===== config.mk =====
export PLATFORM = ihp-sg13g2
export DESIGN_NAME = instr_fetch
export DESIGN_NICKNAME = d
export VERILOG_FILES = /design/src/rtl/cpu_pkg.sv /design/src/rtl/pc_reg.sv /design/src/rtl/instr_fetch.sv
export SDC_FILE = /design/constraint.sdc
export NUM_CORES = 1
export LEC_CHECK = 0
export BUFFER_PORTS_ARGS = -buffer_cell sg13g2_buf_2
export CAP_MARGIN = 20
export CORE_UTILIZATION = 48
export DETAILED_ROUTE_END_ITERATION = 12
export PLACE_DENSITY = 0.85
export SYNTH_ARGS = -nofsm -noshare
export SYNTH_HDL_FRONTEND = slang
export SYNTH_SLANG_ARGS = --single-unit

===== constraint.sdc =====
create_clock -name i_clk -period 1.6 [get_ports i_clk]
set_clock_uncertainty 0.05 [all_clocks]
set_input_delay 0.48 -clock i_clk [delete_from_list [all_inputs] [get_ports i_clk]]
set_output_delay 0.48 -clock i_clk [all_outputs]
set_load 0.02 [all_outputs]

===== src/rtl/cpu_pkg.sv =====
// Shared CPU constants: default widths, fetch FSM encoding, opcode map.
package cpu_pkg;

    localparam int unsigned PC_W_DEF    = 8;
    localparam int unsigned INSTR_W_DEF = 16;
    localparam int unsigned OPCODE_W    = 4;
    localparam int unsigned NOP_WORD    = 0;

    localparam logic [OPCODE_W-1:0] OP_NOP  = 4'b0000;
    localparam logic [OPCODE_W-1:0] OP_ADD  = 4'b0001;
    localparam logic [OPCODE_W-1:0] OP_SUB  = 4'b0010;
    localparam logic [OPCODE_W-1:0] OP_AND  = 4'b0011;
    localparam logic [OPCODE_W-1:0] OP_OR   = 4'b0100;
    localparam logic [OPCODE_W-1:0] OP_LD   = 4'b0101;
    localparam logic [OPCODE_W-1:0] OP_ST   = 4'b0110;
    localparam logic [OPCODE_W-1:0] OP_JMP  = 4'b0111;
    localparam logic [OPCODE_W-1:0] OP_JAL  = 4'b1000;
    localparam logic [OPCODE_W-1:0] OP_BEQ  = 4'b1001;
    localparam logic [OPCODE_W-1:0] HALT_OP = 4'b1111;

    typedef enum logic {
        ST_RUN    = 1'b0,
        ST_HALTED = 1'b1
    } fetch_state_e;

endpackage


===== src/rtl/pc_reg.sv =====
// Program counter with wrap-around incrementer; load beats hold beats increment.
module pc_reg #(
    parameter int unsigned     PC_W     = 8,
    parameter logic [PC_W-1:0] RESET_PC = '0
) (
    input  logic            i_clk,
    input  logic            i_rst,
    input  logic            i_load,
    input  logic            i_hold,
    input  logic [PC_W-1:0] i_target,
    output logic [PC_W-1:0] o_pc
);

    logic [PC_W-1:0] pc_q;
    logic [PC_W-1:0] pc_d;

    always_comb begin
        pc_d = pc_q;
        if (i_load) begin
            pc_d = i_target;
        end else if (!i_hold) begin
            pc_d = pc_q + PC_W'(1);
        end
    end

    always_ff @(posedge i_clk or posedge i_rst) begin
        if (i_rst) begin
            pc_q <= RESET_PC;
        end else begin
            pc_q <= pc_d;
        end
    end

    assign o_pc = pc_q;

endmodule


===== src/rtl/instr_fetch.sv =====
// Instruction fetch stage: PC sequencing, IF/ID register and RUN/HALTED control.
module instr_fetch
    import cpu_pkg::*;
#(
    parameter int unsigned     PC_W     = PC_W_DEF,
    parameter int unsigned     INSTR_W  = INSTR_W_DEF,
    parameter logic [PC_W-1:0] RESET_PC = '0
) (
    input  logic               i_clk,
    input  logic               i_rst,
    output logic [PC_W-1:0]    o_imem_addr,
    input  logic [INSTR_W-1:0] i_imem_data,
    input  logic               i_stall,
    input  logic               i_jump,
    input  logic [PC_W-1:0]    i_jump_target,
    input  logic               i_flush,
    output logic [INSTR_W-1:0] o_instr,
    output logic [3:0]         o_opcode,
    output logic [PC_W-1:0]    o_pc,
    output logic [PC_W-1:0]    o_pc_plus1,
    output logic               o_valid
);

    fetch_state_e       state_q, state_d;
    logic [INSTR_W-1:0] instr_q, instr_d;
    logic [PC_W-1:0]    id_pc_q, id_pc_d;
    logic               valid_q, valid_d;
    logic               pc_load;
    logic               pc_hold;
    logic [PC_W-1:0]    pc;

    pc_reg #(
        .PC_W     (PC_W),
        .RESET_PC (RESET_PC)
    ) u_pc_reg (
        .i_clk    (i_clk),
        .i_rst    (i_rst),
        .i_load   (pc_load),
        .i_hold   (pc_hold),
        .i_target (i_jump_target),
        .o_pc     (pc)
    );

    // Priority: jump > flush > stall > advance; the PC only moves on jump or a non-HALT advance.
    always_comb begin
        state_d = state_q;
        instr_d = instr_q;
        id_pc_d = id_pc_q;
        valid_d = valid_q;
        pc_load = 1'b0;
        pc_hold = 1'b1;
        if (i_jump) begin
            pc_load = 1'b1;
            instr_d = INSTR_W'(NOP_WORD);
            valid_d = 1'b0;
            state_d = ST_RUN;
        end else if (i_flush) begin
            instr_d = INSTR_W'(NOP_WORD);
            valid_d = 1'b0;
        end else if (!i_stall) begin
            case (state_q)
                ST_RUN: begin
                    instr_d = i_imem_data;
                    id_pc_d = pc;
                    valid_d = 1'b1;
                    if (i_imem_data[INSTR_W-1 -: 4] == HALT_OP) begin
                        state_d = ST_HALTED;
                    end else begin
                        pc_hold = 1'b0;
                    end
                end
                ST_HALTED: begin
                    instr_d = INSTR_W'(NOP_WORD);
                    valid_d = 1'b0;
                end
                default: state_d = ST_RUN;
            endcase
        end
    end

    always_ff @(posedge i_clk or posedge i_rst) begin
        if (i_rst) begin
            state_q <= ST_RUN;
            instr_q <= INSTR_W'(NOP_WORD);
            id_pc_q <= '0;
            valid_q <= 1'b0;
        end else begin
            state_q <= state_d;
            instr_q <= instr_d;
            id_pc_q <= id_pc_d;
            valid_q <= valid_d;
        end
    end

    assign o_imem_addr = pc;
    assign o_instr     = instr_q;
    assign o_opcode    = instr_q[INSTR_W-1 -: 4];
    assign o_pc        = id_pc_q;
    assign o_pc_plus1  = id_pc_q + PC_W'(1);
    assign o_valid     = valid_q;

endmodule


# Word-level counts from Yosys, hierarchy flattened
# Cells that the tools add are included.
[op_classes]
n_reduce_logical = 2
n_mux = 19
n_addsub = 2
eq_ne = 5
bitwise_logic = 4
[op_table]
columns = ["op", "count"]
rows = [
  ["$mux W16", 3],
  ["$pmux W16 S2", 1],
  ["$add A8 B1 Y8 const B", 2],
  ["$mux W8", 2],
  ["$mux W1", 12],
  ["$eq A4 B4 Y1 const B", 1],
  ["$ne A2 B2 Y1 const B", 2],
  ["$not A1 Y1", 4],
  ["$reduce_and A4 Y1", 1],
  ["$ne A3 B1 Y1 const B", 1],
  ["$ne A2 B1 Y1 const B", 1],
  ["$pmux W1 S2", 1],
  ["$reduce_and A2 Y1", 1],
]
[totals]
reg_bits = 34
inputBits = 29

# Longest topological paths before layout
# Gate-level depths: netlist (run 1).
[logic_depth]
depth_word = 8
depth_mapped = 6
ltp_nobuf = 4

# By module
# Synthesis (run 1) repeated with hierarchy kept, for this count alone.
[hier_totals]
hier_cells = 160
area_unflattened_um2 = 2957.5
[modules_own_cells]
columns = ["module", "cells_per_inst", "seq_area_each_um2", "area_per_inst_um2", "n_inst"]
rows = [
  ["instr_fetch", 116, 1273.7, 2202.7, 1],
  ["pc_reg", 44, 391.9, 754.8, 1],
]

# Least setup slack after synthesis (run 1)
# OpenSTA, ideal clock, no wires.
[synth_path]
path_kind = "input to register"
start = "input port i_jump"
end = "register u_pc_reg.pc_q[7], in the netlist u_pc_reg.o_pc[7]"
setup_time_ns = 0.117
stages = 6
t_arrival_ns = 1.283
slack_ns = 0.150
path_cell_list = "buf_2 > or4_1 > buf_2 > nor4_1 > xor2_1 > mux2_1"
[synth_via]
elab_chain_cells = 2
[synth_rtl]
columns = ["item", "line_no", "text"]
rows = [
  ["start, declared", "instr_fetch.sv:14", "input logic i_jump,"],
  ["$mux W1", "instr_fetch.sv:52", "if (i_jump) begin"],
  ["$ne A2 B2 Y1 (no line) or $mux W8 (tied branches)", "n/a", ""],
  ["end signal, assigned", "pc_reg.sv:30", "pc_q <= pc_d;"],
  ["end, declared", "pc_reg.sv:14", "logic [PC_W-1:0] pc_q;"],
]
# Parallel ways exist; a longest one is shown, timed or not.
# A chain may end at the register's enable or synchronous reset.

# Worst setup path in the final report (run 1)
[layout_path]
start = "register id_pc_q[3], in the netlist o_pc[3]"
end = "output port o_pc_plus1[7]"
[layout_via]
elab_chain_cells = 1
[layout_rtl]
columns = ["item", "line_no", "text"]
rows = [
  ["start, declared", "instr_fetch.sv:26", "logic [PC_W-1:0] id_pc_q, id_pc_d;"],
  ["start signal, assigned", "instr_fetch.sv:90", "id_pc_q <= id_pc_d;"],
  ["$add A8 B1 Y8", "instr_fetch.sv:99", "assign o_pc_plus1 = id_pc_q + PC_W'(1);"],
  ["end, declared", "instr_fetch.sv:20", "output logic [PC_W-1:0] o_pc_plus1,"],
]
# Every way passes these cells.

==> run summary, run 1 <==
The number of max-slew violations in the final report is 0. The synthesized flop and latch total came out at 34. Summing the sequential cell areas from Yosys gives 59.2% of the chip area. In this run the biggest area consumer among cell types represents 59.2% of the synthesized area.

The final antenna diode count came out at 0. Counting along the longest clock path gives a buffer depth of 2. The worst setup slack for register-to-register paths came out at 0.42 ns. The number of cells on the worst reg-to-reg path is 4. For this design the top-level I/O count stands at 74. The number of warnings reported in the yosys synthesis log is 1. The tree is rooted in a sg13g2_buf_4. The slew at the pin closest to its max-slew limit came out at 0.271 ns. The die covers 12,400 um^2.

In this design, the largest share of critical-path delay is due to simple AND/OR/NAND/NOR gates. The path length in cells of the critical path came out at 5. The antenna violation net count after detailed routing came out at 0. The gate count after technology mapping came out at 153. Of all cell types, the one taking the most synthesized area is sg13g2_dfrbpq_1.

The aggregate routed wire length is 6.15 mm. The flow ran to the end, and the final reports show no timing, DRC or antenna violations. The number of H-tree branching levels came out at 3.

In this run the core area contains 19 standard-cell rows. The power per cell area is 552 nW/um^2. The count of endpoints failing hold in the final timing report came to 0.

The internal power summed over all cells is 0.00162 W. The delay of the slowest critical-path stage came out at 0.19 ns. The relative slew slack is 89.2%. The number of nets handed over by synthesis was 182. The CTS clock-pin slew for the worst setup and hold paths came out at 0.04 ns. The most heavily used metal layer in global routing is Metal2.

Across the run, the number of max-cap violations was 0. The sort of element at the start of the critical path is a register. TritonCTS built the clock tree.

The final net count is 280. The number of cells on the worst hold path is 2. The fraction of power spent switching nets is 21.7%. The max-fanout violation count came out at 0. The clock power share is 20.2%.

The layout filler cell count is 268. The ratio of cells with drive above 1 in the final layout is 34.9%. The post-placement setup slack came out at 0.122 ns. The worst hold slack came out at 0.255 ns.

The number of distinct library cell variants in the gate-level netlist after synthesis came out at 21. Once routing completed, OpenROAD measured the worst setup slack at 0.0688 ns. The number of buffers and inverters on the critical path came out at 1. The area growth from synthesis to layout is 33.3%.

The endpoint identified for the worst register-to-register timing path is u_pc_reg.o_pc[7]. The leakage power of the design is 128 nW. The part of the power in combinational logic came out at 17.4%. The setup TNS came out at 0 ns. The die is 112 um tall.

After synthesis, the cell types taking the most area are sg13g2_dfrbpq_1 (59%), sg13g2_a22oi_1 (7.3%), sg13g2_mux2_1 (4.5%), sg13g2_inv_1 (4.4%), sg13g2_xnor2_1 (4.1%). The endpoint of the most critical setup path is o_pc_plus1[7]. The number of antenna violations at the first check in global routing came out at 0. The sequential power share is 62.4%. The wire-length estimate of the detail-placed layout is 4.98 mm.

Total power for the finished layout comes to 0.00207 W. Traced cell by cell, the critical path runs through nand4_1 -> nor2_2 -> nand3_1 -> xnor2_1 -> buf_2. The slowest library cell on the worst path is sg13g2_dfrbpq_2.

The Metal3 demand-to-capacity share in global routing came out at 9.49%. The clock period minus final worst setup slack is 1.53 ns. The worst setup path is captured at an output pin. The number of global-route vias before repair came out at 1,387. The tap cell instance count came out at 0.

The maximum clock rate came out at 0.653 GHz. The total CTS buffers came out at 9. The maximum fanout along the worst path came out at 3. The floorplan core area came out at 5450 um^2.

The share of the clock period used by the worst path after layout is 95.7%. The latest clock arrival within the worst-skew pair came out at 0.22 ns. The width of the die came out at 112 um. The clock sink count came out at 34.

The overall global routing resource usage came out at 6.98%. The final routed wire length divided by cell count came out at 24.1 um. The synthesized cell area came out at 2810 um^2. The Metal4 track demand over resource in global routing is 0%. The placer's final routability congestion estimate came out at 0.486.

At the worst endpoint, the required time is 1.07 ns. The remaining global-route overflow is 0. In this run the critical register-to-register path is launched from u_pc_reg.o_pc[1]. The effective utilization at floorplan is 51.7%.

The reported net switching power is 0.000448 W. The pin count of the biggest net entering global routing came out at 9. The tightest min-delay check is of the reg2reg type. The average instance area after synthesis is 18.4 um^2.

The most critical setup path has its startpoint at o_pc[3]. The port buffer count is 73. The count of routing violations after the opening detailed-route iteration came out at 96. The remaining routing DRC violations is 0. The number of standard cells in the layout, taps in and fillers out is 255.

The category of the critical setup timing path is reg2out. The worst ir drop on vdd came out at 0.00274 V. Setup repair after global routing could not meet its margin everywhere. The total number of vias came out at 1,364. Before antenna repair, the detailed router went through 4 iterations.

The first global-routing pass estimated 9.30 mm of wire. The Metal2 usage is 19.8%. In this run, placement finished with an instance count of 231. The number of vias per cell after detailed routing came out at 5.35. The data arrival time of the critical path is 1.00 ns.

The final count of negative-setup-slack endpoints came out at 0.
-- worst register-to-register path, delay by kind of cell, from the launching register on --
kind | cells | stage delay (ns)
DFF | 1 | 0.27
xor gates and xnor gates | 1 | 0.14
muxes | 1 | 0.10
and+or+nand+nor | 2 | 0.51
-- synth_stat cells --
cell type	count
sg13g2_dfrbpq_1	34
sg13g2_inv_1	23
sg13g2_a22oi_1	19
sg13g2_nand2_1	12
sg13g2_buf_1	8
sg13g2_o21ai_1	8
sg13g2_xnor2_1	8
sg13g2_mux2_1	7
sg13g2_nor2_1	7
sg13g2_a21oi_1	5
sg13g2_nand3_1	4
sg13g2_xor2_1	4
sg13g2_nand4_1	3
sg13g2_nor4_1	3
sg13g2_buf_2	2
sg13g2_a21o_1	1
sg13g2_and2_1	1
sg13g2_and4_1	1
sg13g2_nor3_1	1
sg13g2_nor4_2	1
sg13g2_or4_1	1
-- metal layers --
layer / share of wire [%] / up-vias / wire length [um]
Metal2: 62 / 598 / 3800
Metal5: 0 / - / 0
Metal4: 1.2 / 0 / 72
Metal3: 37 / 20 / 2270
Metal1: - / 746 / -
-- state kept, by name, summed over array words and instances (netlist names) --
name and count:
u_pc_reg.o_pc 8, o_pc 8, o_valid 1, state_q 1
o_instr 16
-- worst min-delay path by stage --
| stage | from | endpoint | slack (ns) |
|---|---|---|---|
| 2_1_floorplan | state_q | state_q | 0.23 |
| 3_3_place_gp | o_instr[2] | o_instr[2] | 0.24 |
| 3_5_place_dp | o_instr[6] | o_instr[6] | 0.24 |
| 4_1_cts | o_instr[6] | o_instr[6] | 0.25 |
| 5_1_grt | o_instr[2] | o_instr[2] | 0.28 |
| 6_report | o_instr[9] | o_instr[9] | 0.26 |
-- cell usage in the layout, fill, tap and decap left out, drive strengths merged, types with 5 or more instances in the layout --
master,count
dfrbpq,34
a21oi,5
mux2,7
nor2,7
inv,29
buf,106
o21ai,8
nand2,12
a22oi,19
xnor2,8
-- per-stage QoR --
stage          cell area [um^2]  utilization [%]
4_1_cts                    3700             67.9
5_1_grt                    3750             68.9
2_1_floorplan              2810                -
3_3_place_gp               3510             64.5
6_report                   3750             68.9
3_5_place_dp               3510             64.5
-- layout make-up --
| class | instances | area [um^2] | share of cell area (%) |
|---|---|---|---|
| Clock buffer | 9 | 131 | 3.48 |
| Inverter | 23 | 125 | 3.34 |
| Clock inverter | 6 | 32.7 | 0.871 |
| Multi-Input combinational cell | 86 | 951 | 25.4 |
| Sequential cell | 34 | 1670 | 44.6 |
| Timing Repair Buffer | 97 | 838 | 22.4 |
-- power groups by stage --
stage / sequential, W / clock, W / combinational, W
global route: 0.00130 / 0.000467 / 0.000390
global placement: 0.00131 / 0 / 0.000331
finish: 0.00129 / 0.000419 / 0.000359
CTS: 0.00130 / 0.000427 / 0.000338
floorplan: 0.00134 / 0 / 0.000142
detailed placement: 0.00131 / 0 / 0.000335
-- timing repair --
item,4_1_cts,5_1_grt
setup buffers,2,7
gates resized for setup,5,0
endpoints found under the setup margin,2,3
pin swaps,2,4
hold buffers,0,0
endpoints found under the hold margin,0,0
-- kinds of logic after synthesis --
logic type,Yosys count,synth area share (%)
AO/OA/AOI/OAI,33,12.0
buffers and inverters,33,7.16
flip-flops,34,59.2
XOR/XNOR,12,6.19
multiplexers,7,4.51
AND/OR/NAND/NOR,34,11.0
Note: power is estimated with default switching activity, not from simulation.
==> inputs of run 2 (changes only) <==
Settings changed: ABC_AREA set to 1, CORE_UTILIZATION 48 to 49.
==> run 2 against run 1 <==
  * Sequential power about the same
  * Hold slack got worse by 0.013 ns
  * First-iteration DRC count down 34%
  * Utilization down 2.2 points
  * Final cell count grew 13%
  * Synthesized cell count rose by 22%
  * Non-clock buffer count fell by 2
  * Power shrank 1.1%
  * Combinational power is 2% lower
  * Global-route usage fell by 0.064 points
  * Setup slack lost 0.024 ns
  * Largest power group unchanged
==> run summary, run 2 <==
The final count of negative-setup-slack endpoints came out at 0 (unchanged). STA classifies the critical path endpoint as an output pin. The most used flip-flop cell after synthesis is sg13g2_dfrbpq_1.

In this run the most critical hold path is launched from state_q. The count of routing violations after the opening detailed-route iteration is 63 (-34%). The internal power summed over all cells is 0.00160 W (-1.5%). The cell occurring most often along the worst timing path is sg13g2_nand2_2. The synthesized cell area came out at 2930 um^2 (+4.0%).

The CTS tree is done. The power per cell area came out at 528 nW/um^2 (-4.2%). The relative slew slack is 89.6% (+0.36 points).

In this run the worst hold path is classified as reg2reg. The number of buffers and inverters on the critical path is 1 (unchanged). Setup repair after global routing could not meet its margin everywhere. The worst setup path is launched from a register. The sequential power share came out at 62.4% (about the same). The portion of synthesized cell area occupied by the leading cell type came out at 56.9% (-2.3 points).

The number of global-route vias before repair is 1,457 (+5.0%). The ratio of cells with drive above 1 in the final layout came out at 33.2% (-1.7 points). The aggregate routed wire length came out at 6.26 mm (+1.9%).

The antenna violation net count after detailed routing is 0 (unchanged). The sequential share of the synthesized area was 56.9% (-2.3 points). The full die area came to 12,600 um^2 (+1.3%). The CTS clock-pin slew for the worst setup and hold paths came out at 0.04 ns (about the same).

The half-perimeter wire length of the detailed placement result came to 4.94 mm (-0.85%). The slew at the pin closest to its max-slew limit is 0.261 ns (-0.00912 ns). In the post-synthesis netlist, the cell with the most instances is sg13g2_nand2_1.

Leaving out fill and tap cells, the most frequent cells in the layout are sg13g2_buf_2 (74), sg13g2_inv_1 (35), sg13g2_nand2_1 (34). The die extent in y is 112 um (+0.64%). The placer's final routability congestion estimate came out at 0.472 (-2.8%). The worst hold slack came out at 0.242 ns (-0.0130 ns). The floorplan core area is 5810 um^2 (+6.6%). Compared with the post-synthesis result, the final layout area differs by 32.3%. The effective utilization at floorplan came out at 50.4% (-1.3 points). The leakage power of the design came to 144 nW (+12%). The total CTS buffers was 9 (unchanged). In this run the worst setup path begins at o_pc[1]. The worst setup path is of the reg2out kind. The number of iterations in the first detailed-routing pass came to 4 (unchanged). The worst ir drop on vdd came out at 0.00223 V (-19%). The total number of vias was 1,491 (+9.3%). The setup TNS is 0 ns (unchanged). The wire length of the first global-routing pass was 9.37 mm (+0.85%). The share of the clock period used by the worst path after layout is 97.2% (+1.5 points). The number of vias per cell after detailed routing is 5.16 (-3.5%). The clock sink count came out at 34 (unchanged). The number of distinct library cell variants in the gate-level netlist after synthesis came out at 21 (unchanged). The maximum fanout along the worst path came to 3 (unchanged).

The path length in cells of the critical path came out at 7 (+2). The average instance area after synthesis came to 15.7 um^2 (-15%). The layout filler cell count came out at 294 (+9.7%). Among all stages on the critical path, the largest delay is contributed by sg13g2_dfrbpq_2. The max-fanout violation count came to 0 (unchanged). The maximum clock rate came to 0.643 GHz (-1.6%). By area the synthesized netlist is led by sg13g2_dfrbpq_1 (57%), sg13g2_nand2_1 (8.9%), sg13g2_o21ai_1 (8.4%), sg13g2_inv_1 (5.4%), sg13g2_nor2_1 (3.7%). The port buffer count was 73 (unchanged). The top-level I/O count is 74 (unchanged).

The part of the power in combinational logic is 17.2% (-0.2 points). The clock period minus final worst setup slack was 1.56 ns (+0.0242 ns). The worst register-to-register path begins at u_pc_reg.o_pc[2]. The number of max-slew violations in the final report is 0 (unchanged). The synthesized flop and latch total came out at 34 (unchanged). The number of max-cap violations came out at 0 (unchanged). The final antenna diode count came out at 0 (unchanged).

The CTS root buffer is sg13g2_buf_4. The final routed wire length divided by cell count came out at 21.7 um (-10%). The flip-flop count of the largest register, all copies and words added came out at 16 (unchanged).

The clock power share is 20.4% (+0.2 points). Counting instances in the post-synthesis netlist gives the leading cell types as sg13g2_nand2_1 (36), sg13g2_dfrbpq_1 (34), sg13g2_inv_1 (29), sg13g2_o21ai_1 (27), sg13g2_nor2_1 (15). The overall global routing resource usage came out at 6.92% (-0.064 points). The total nets after synthesis is 216 (+19%). The number of cells on the worst hold path is 2 (unchanged). The number of antenna violations at the first check in global routing came to 0 (unchanged).

The width of the die came to 112 um (+0.64%). The delay of the slowest critical-path stage came out at 0.19 ns (about the same). The latest clock arrival within the worst-skew pair came out at 0.21 ns (about the same). The number of placement rows is 20 (+1). The required time of the critical path came out at 1.07 ns (about the same). The gate count after technology mapping is 187 (+22%). The number of warnings reported in the yosys synthesis log was 1 (unchanged). sg13g2_dfrbpq_1 takes more of the synthesized area than any other cell. The data arrival time of the critical path came out at 1.03 ns (+0.03 ns). The remaining global-route overflow is 0 (unchanged).

The run finished with clean final reports. The tap cell instance count came out at 0 (unchanged). The reported net switching power came to 0.000448 W (+0.11%). The pin count of the biggest net entering global routing was 9 (unchanged). The fraction of power spent switching nets came out at 21.9% (+0.27 points). The remaining routing DRC violations came out at 0 (unchanged).

The largest buffer count on any clock path came to 2 (unchanged). Traced cell by cell, the critical path runs through nand3_1 -> nor2b_2 -> nand2_2 -> nor2_2 -> nand2_2 -> xnor2_1 -> buf_2. The final net count is 314 (+12%). The number of H-tree branching levels came out at 3 (unchanged). The count of endpoints failing hold in the final timing report came to 0 (unchanged).

The kind of cell adding the most delay to the critical path is simple AND/OR/NAND/NOR gates. The number of cell instances on the worst register-to-register path is 6 (+2). The library cell used most frequently in the layout, excluding fill and tap cells, is sg13g2_buf_2.
==> run 2: cell types whose count changed after synthesis, moves of 6 or more <==
cell	before	now
sg13g2_nand2_1	12	36
sg13g2_o21ai_1	8	27
sg13g2_a22oi_1	19	3
sg13g2_nor2_1	7	15
sg13g2_inv_1	23	29
sg13g2_mux2_1	7	1
==> run 2: worst register-to-register path, stage by stage (launching register included) <==
cell and delay (ns):
sg13g2_dfrbpq_1 0.21, sg13g2_inv_1 0.10, sg13g2_nor3_2 0.17, sg13g2_nand3_1 0.19, sg13g2_nor3_1 0.13, sg13g2_nor2_1 0.05, sg13g2_nor2b_1 0.07
==> run 2: worst paths after layout <==
check,endpoint,slack (ns)
worst min register to register,state_q,0.24
worst max register to register,u_pc_reg.o_pc[7],0.52
worst max-delay path,o_pc_plus1[7],0.04
min in group asynchronous,o_instr[11],0.50
max in group asynchronous,o_pc[3],0.73
worst min-delay path,state_q,0.24
==> run 2: final cells by class <==
class	count	area [um^2]	share of cell area, %
Sequential cell	34	1670	43.1
Multi-Input combinational cell	115	1050	27.1
Timing Repair Buffer	95	824	21.3
Inverter	30	165	4.26
Clock buffer	9	131	3.37
Clock inverter	6	32.7	0.843
==> run 2: power groups by stage <==
stage	combinational (W)	clock, W	sequential, W
finish	0.000352	0.000417	0.00128
global route	0.000385	0.000466	0.00128
CTS	0.000343	0.000428	0.00128
detailed placement	0.000336	0	0.00129
global placement	0.000331	0	0.00128
floorplan	0.000140	0	0.00132
==> run 2: repair_timing <==
item                       in CTS  in global routing
setup endpoints to repair       2                  4
gates resized for setup         5                  1
hold buffers                    0                  0
pin swaps                       1                  1
setup buffers                   4                  4
==> run 2: cell families after synthesis <==
| family | Yosys count | synth area share [%] |
|---|---|---|
| mux | 1 | 0.620 |
| flops | 34 | 56.9 |
| compound gates | 36 | 11.3 |
| buf+inv | 38 | 7.69 |
| xor+xnor | 8 | 3.97 |
| simple gates | 70 | 19.5 |
==> run 2: routing by layer <==
layer	vias up	global-route usage, %	wire length [um]
Metal2	649	19.4	3800
Metal5	-	0	0
Metal4	0	0	111
Metal1	815	-	-
Metal3	27	9.56	2350
==> run 2: metrics by stage <==
stage / area (um^2) / power [W] / setup slack (ns) / util (%) / std cells
2_1_floorplan: 2930 / 0.00146 / 0.125 / - / 187
3_3_place_gp: 3640 / 0.00161 / 0.132 / 62.7 / 267
3_5_place_dp: 3640 / 0.00162 / 0.0756 / 62.7 / 267
4_1_cts: 3850 / 0.00205 / 0.0133 / 66.3 / 286
5_1_grt: 3870 / 0.00213 / -0.0392 / 66.7 / 289
6_report: 3870 / 0.00205 / 0.0446 / 66.7 / 289
==> inputs of run 3 (changes only) <==
Settings changed: CELL_PAD_IN_SITES_DETAIL_PLACEMENT set to 0, CELL_PAD_IN_SITES_GLOBAL_PLACEMENT set to 2, CORE_UTILIZATION 49 to 32, PLACE_DENSITY 0.85 to 0.91.
Clock period 1.6 ns to 1.9 ns, I/O delays scaled along.
==> run 3 against run 2 <==
  * Wire length increased by 1.8%
  * Power decreased by 17%
  * First-iteration DRC count decreased by 44%
  * Register-to-register slack improved by 0.26 ns
  * Cell area decreased by 1.8%
  * Clock power decreased by 15%
  * Global-route usage decreased by 1.7 points
  * Critical path depth unchanged
  * Setup slack improved by 0.095 ns
  * Non-clock buffer count decreased by 8
  * Sequential share of layout area increased by 0.75 points
  * Sequential cell count unchanged
  * Critical path type unchanged
==> run summary, run 3 (synthesized netlist as in run 2, its figures left out) <==
The run finished with clean final reports. The maximum fanout along the worst path came out at 5 (+2). The max-fanout violation count is 0 (unchanged). The worst hold path belongs to the class reg2reg. The overall global routing resource usage came out at 5.20% (-1.7 points).

The power per cell area was 448 nW/um^2 (-15%). The total number of vias is 1,411 (-5.4%). The clock period minus final worst setup slack came out at 1.76 ns. The setup TNS is 0 ns (unchanged).

The width of the die came to 131 um (+16%). The final antenna diode count was 0 (unchanged). The final net count came out at 306 (-2.5%). The post-placement setup slack came out at 0.291 ns (+0.215 ns). The number of max-slew violations in the final report was 0 (unchanged). The instance count after placement with tap cells included was 265 (-0.75%). The least setup slack across all paths after layout was 0.140 ns (+0.0952 ns). The number of antenna violations at the first check in global routing is 0 (unchanged). The count of routing violations after the opening detailed-route iteration is 35 (-44%). The area occupied by multi-input gates came out at 1040 um^2 (-1.0%).

The slew at the pin closest to its max-slew limit came to 0.243 ns (-0.0186 ns). The share of the clock period used by the worst path after layout came out at 92.6%. The relative slew slack is 90.3% (+0.74 points). The Metal3 layer wire length in the routed design is 2.55 mm (+8.3%). The number of iterations in the first detailed-routing pass is 4 (unchanged). The final count of negative-setup-slack endpoints came out at 0 (unchanged). The number of global-route vias before repair came out at 1,491 (+2.3%). The remaining global-route overflow came out at 0 (unchanged). The tap cell instance count is 0 (unchanged). The floorplan core area is 8620 um^2 (+49%). The aggregate routed wire length is 6.38 mm (+1.8%). The top cell types in the final layout, fill and taps aside, are sg13g2_buf_2 (74), sg13g2_nand2_1 (36), sg13g2_inv_1 (35). The remaining routing DRC violations came out at 0 (unchanged).

Compared with the post-synthesis result, the final layout area differs by 29.9%. TritonCTS built the clock tree. The die extent in y was 131 um (+16%).

The latest clock arrival within the worst-skew pair came out at 0.22 ns (about the same). The number of standard cells in the layout, taps in and fillers out came to 281 (-2.8%). Timing would allow up to 0.568 GHz.

The total CTS buffers is 9 (unchanged). The Metal2 routed wirelength after detailed routing was 3.80 mm (about the same). The startpoint identified for the worst register-to-register timing path is u_pc_reg.o_pc[1]. The sum of Metal4 wire segment lengths after detailed routing came out at 28 um (-75%). The placed cell area is 3630 um^2 (-0.40%).

The largest buffer count on any clock path came out at 2 (unchanged). The final routed wire length divided by cell count came out at 22.7 um (+4.7%). The total area of sequential cells is 1670 um^2 (-0.11%). The full die area is 17,100 um^2 (+35%). The most critical setup path has its startpoint at o_pc[1]. The clock sink count came to 34 (unchanged).

The flip-flop count of the largest register, all copies and words added came to 16 (unchanged). The effective utilization at floorplan came out at 33.9% (-16 points). The number of vias per cell after detailed routing is 5.02 (-2.7%). The summed area of non-filler cells in the final layout came to 3800 um^2 (-1.8%). Setup repair after global routing left no endpoint under its margin. The antenna violation net count after detailed routing came out at 0 (unchanged). The placer's final routability congestion estimate came out at 0.483 (+2.3%).

The layout filler cell count is 545 (+85%). The sort of element at the start of the critical path is a register. The ratio of cells with drive above 1 in the final layout is 32.7% (-0.48 points). The cell sitting at the root of the clock tree is a sg13g2_buf_4. The pin count of the biggest net entering global routing came out at 9 (unchanged). The count of endpoints failing hold in the final timing report came out at 0 (unchanged).

The data arrival time of the critical path is 1.14 ns (+0.11 ns). The number of placement rows came out at 24 (+20%). The wire length of the first global-routing pass is 9.65 mm (+2.9%). The worst setup path is captured at an output pin. The top-level I/O count came out at 74 (unchanged). The half-perimeter wire length of the detailed placement result came out at 5.11 mm (+3.5%). The worst hold path begins at o_instr[8].

The worst setup path is of the reg2out kind. The leakage power of the design is 318 nW (+120%). The port buffer count came to 73 (unchanged). The most frequent standard cell in the layout excluding fill and tap cells is sg13g2_buf_2. The required time of the critical path is 1.28 ns (+0.21 ns). The number of max-cap violations came out at 0 (unchanged). The worst ir drop on vdd is 0.00228 V (+2.1%).

The CTS clock-pin slew for the worst setup and hold paths came out at 0.04 ns (about the same). The number of H-tree branching levels was 3 (unchanged).
run 3: changes by cell type in the layout (fill, tap and decap cells not counted), sizes merged:
cell / before / now
buf: 104 / 96
run 3: path summary, 6_finish.rpt:
| kind | endpoint | cells after the start | slack, ns |
|---|---|---|---|
| max in group asynchronous | o_instr[5] | 4 | 0.83 |
| min | o_instr[8] | 2 | 0.25 |
| max reg2reg | u_pc_reg.o_pc[7] | 6 | 0.78 |
| max | o_pc_plus1[7] | 7 | 0.14 |
| min in group asynchronous | u_pc_reg.o_pc[7] | 2 | 0.59 |
| min reg2reg | o_instr[8] | 2 | 0.25 |
run 3: stage by stage:
stage	total power (W)	utilization, %	hold WS, ns
2_1_floorplan	0.00123	-	0.212
6_report	0.00170	44.1	0.247
4_1_cts	0.00172	43.9	0.253
5_1_grt	0.00178	44.1	0.265
3_5_place_dp	0.00136	42.0	0.240
3_3_place_gp	0.00136	42.0	0.227
run 3: layer usage:
layer   track usage [%]  vias to the layer above  part of all wire, %
Metal4                0                        0                 0.44
Metal5                0                        -                    0
Metal1                -                      800                    -
Metal2             14.3                      609                   60
Metal3             7.45                        2                   40
run 3: cell type report:
cell class	count	share of cell area, %
Clock inverter	6	0.859
Inverter	30	4.34
Multi-Input combinational cell	115	27.4
Sequential cell	34	43.9
Timing Repair Buffer	87	20.1
Clock buffer	9	3.44
run 3: report_power, final:
group	internal (W)	total, W	switching [W]
sequential	0.00104	0.00107	0.0000358
clock	0.000183	0.000354	0.000170
combinational	0.000114	0.000275	0.000161
total	0.00134	0.00170	0.000367
run 3: worst max-delay path: stages, from the launching register on:
cell	delay (ns)
sg13g2_dfrbpq_1	0.22
sg13g2_nand3_1	0.14
sg13g2_nor2b_1	0.12
sg13g2_nand2_1	0.11
sg13g2_nor2_2	0.08
sg13g2_nand2_1	0.07
sg13g2_xnor2_1	0.09
sg13g2_buf_2	0.10
run 3: repair_timing:
item                                    CTS  global route
endpoints found under the setup margin    0             2
resized for setup                         0             2
hold endpoints to repair                  0             0
setup buffers                             0             1
hold buffers                              0             0
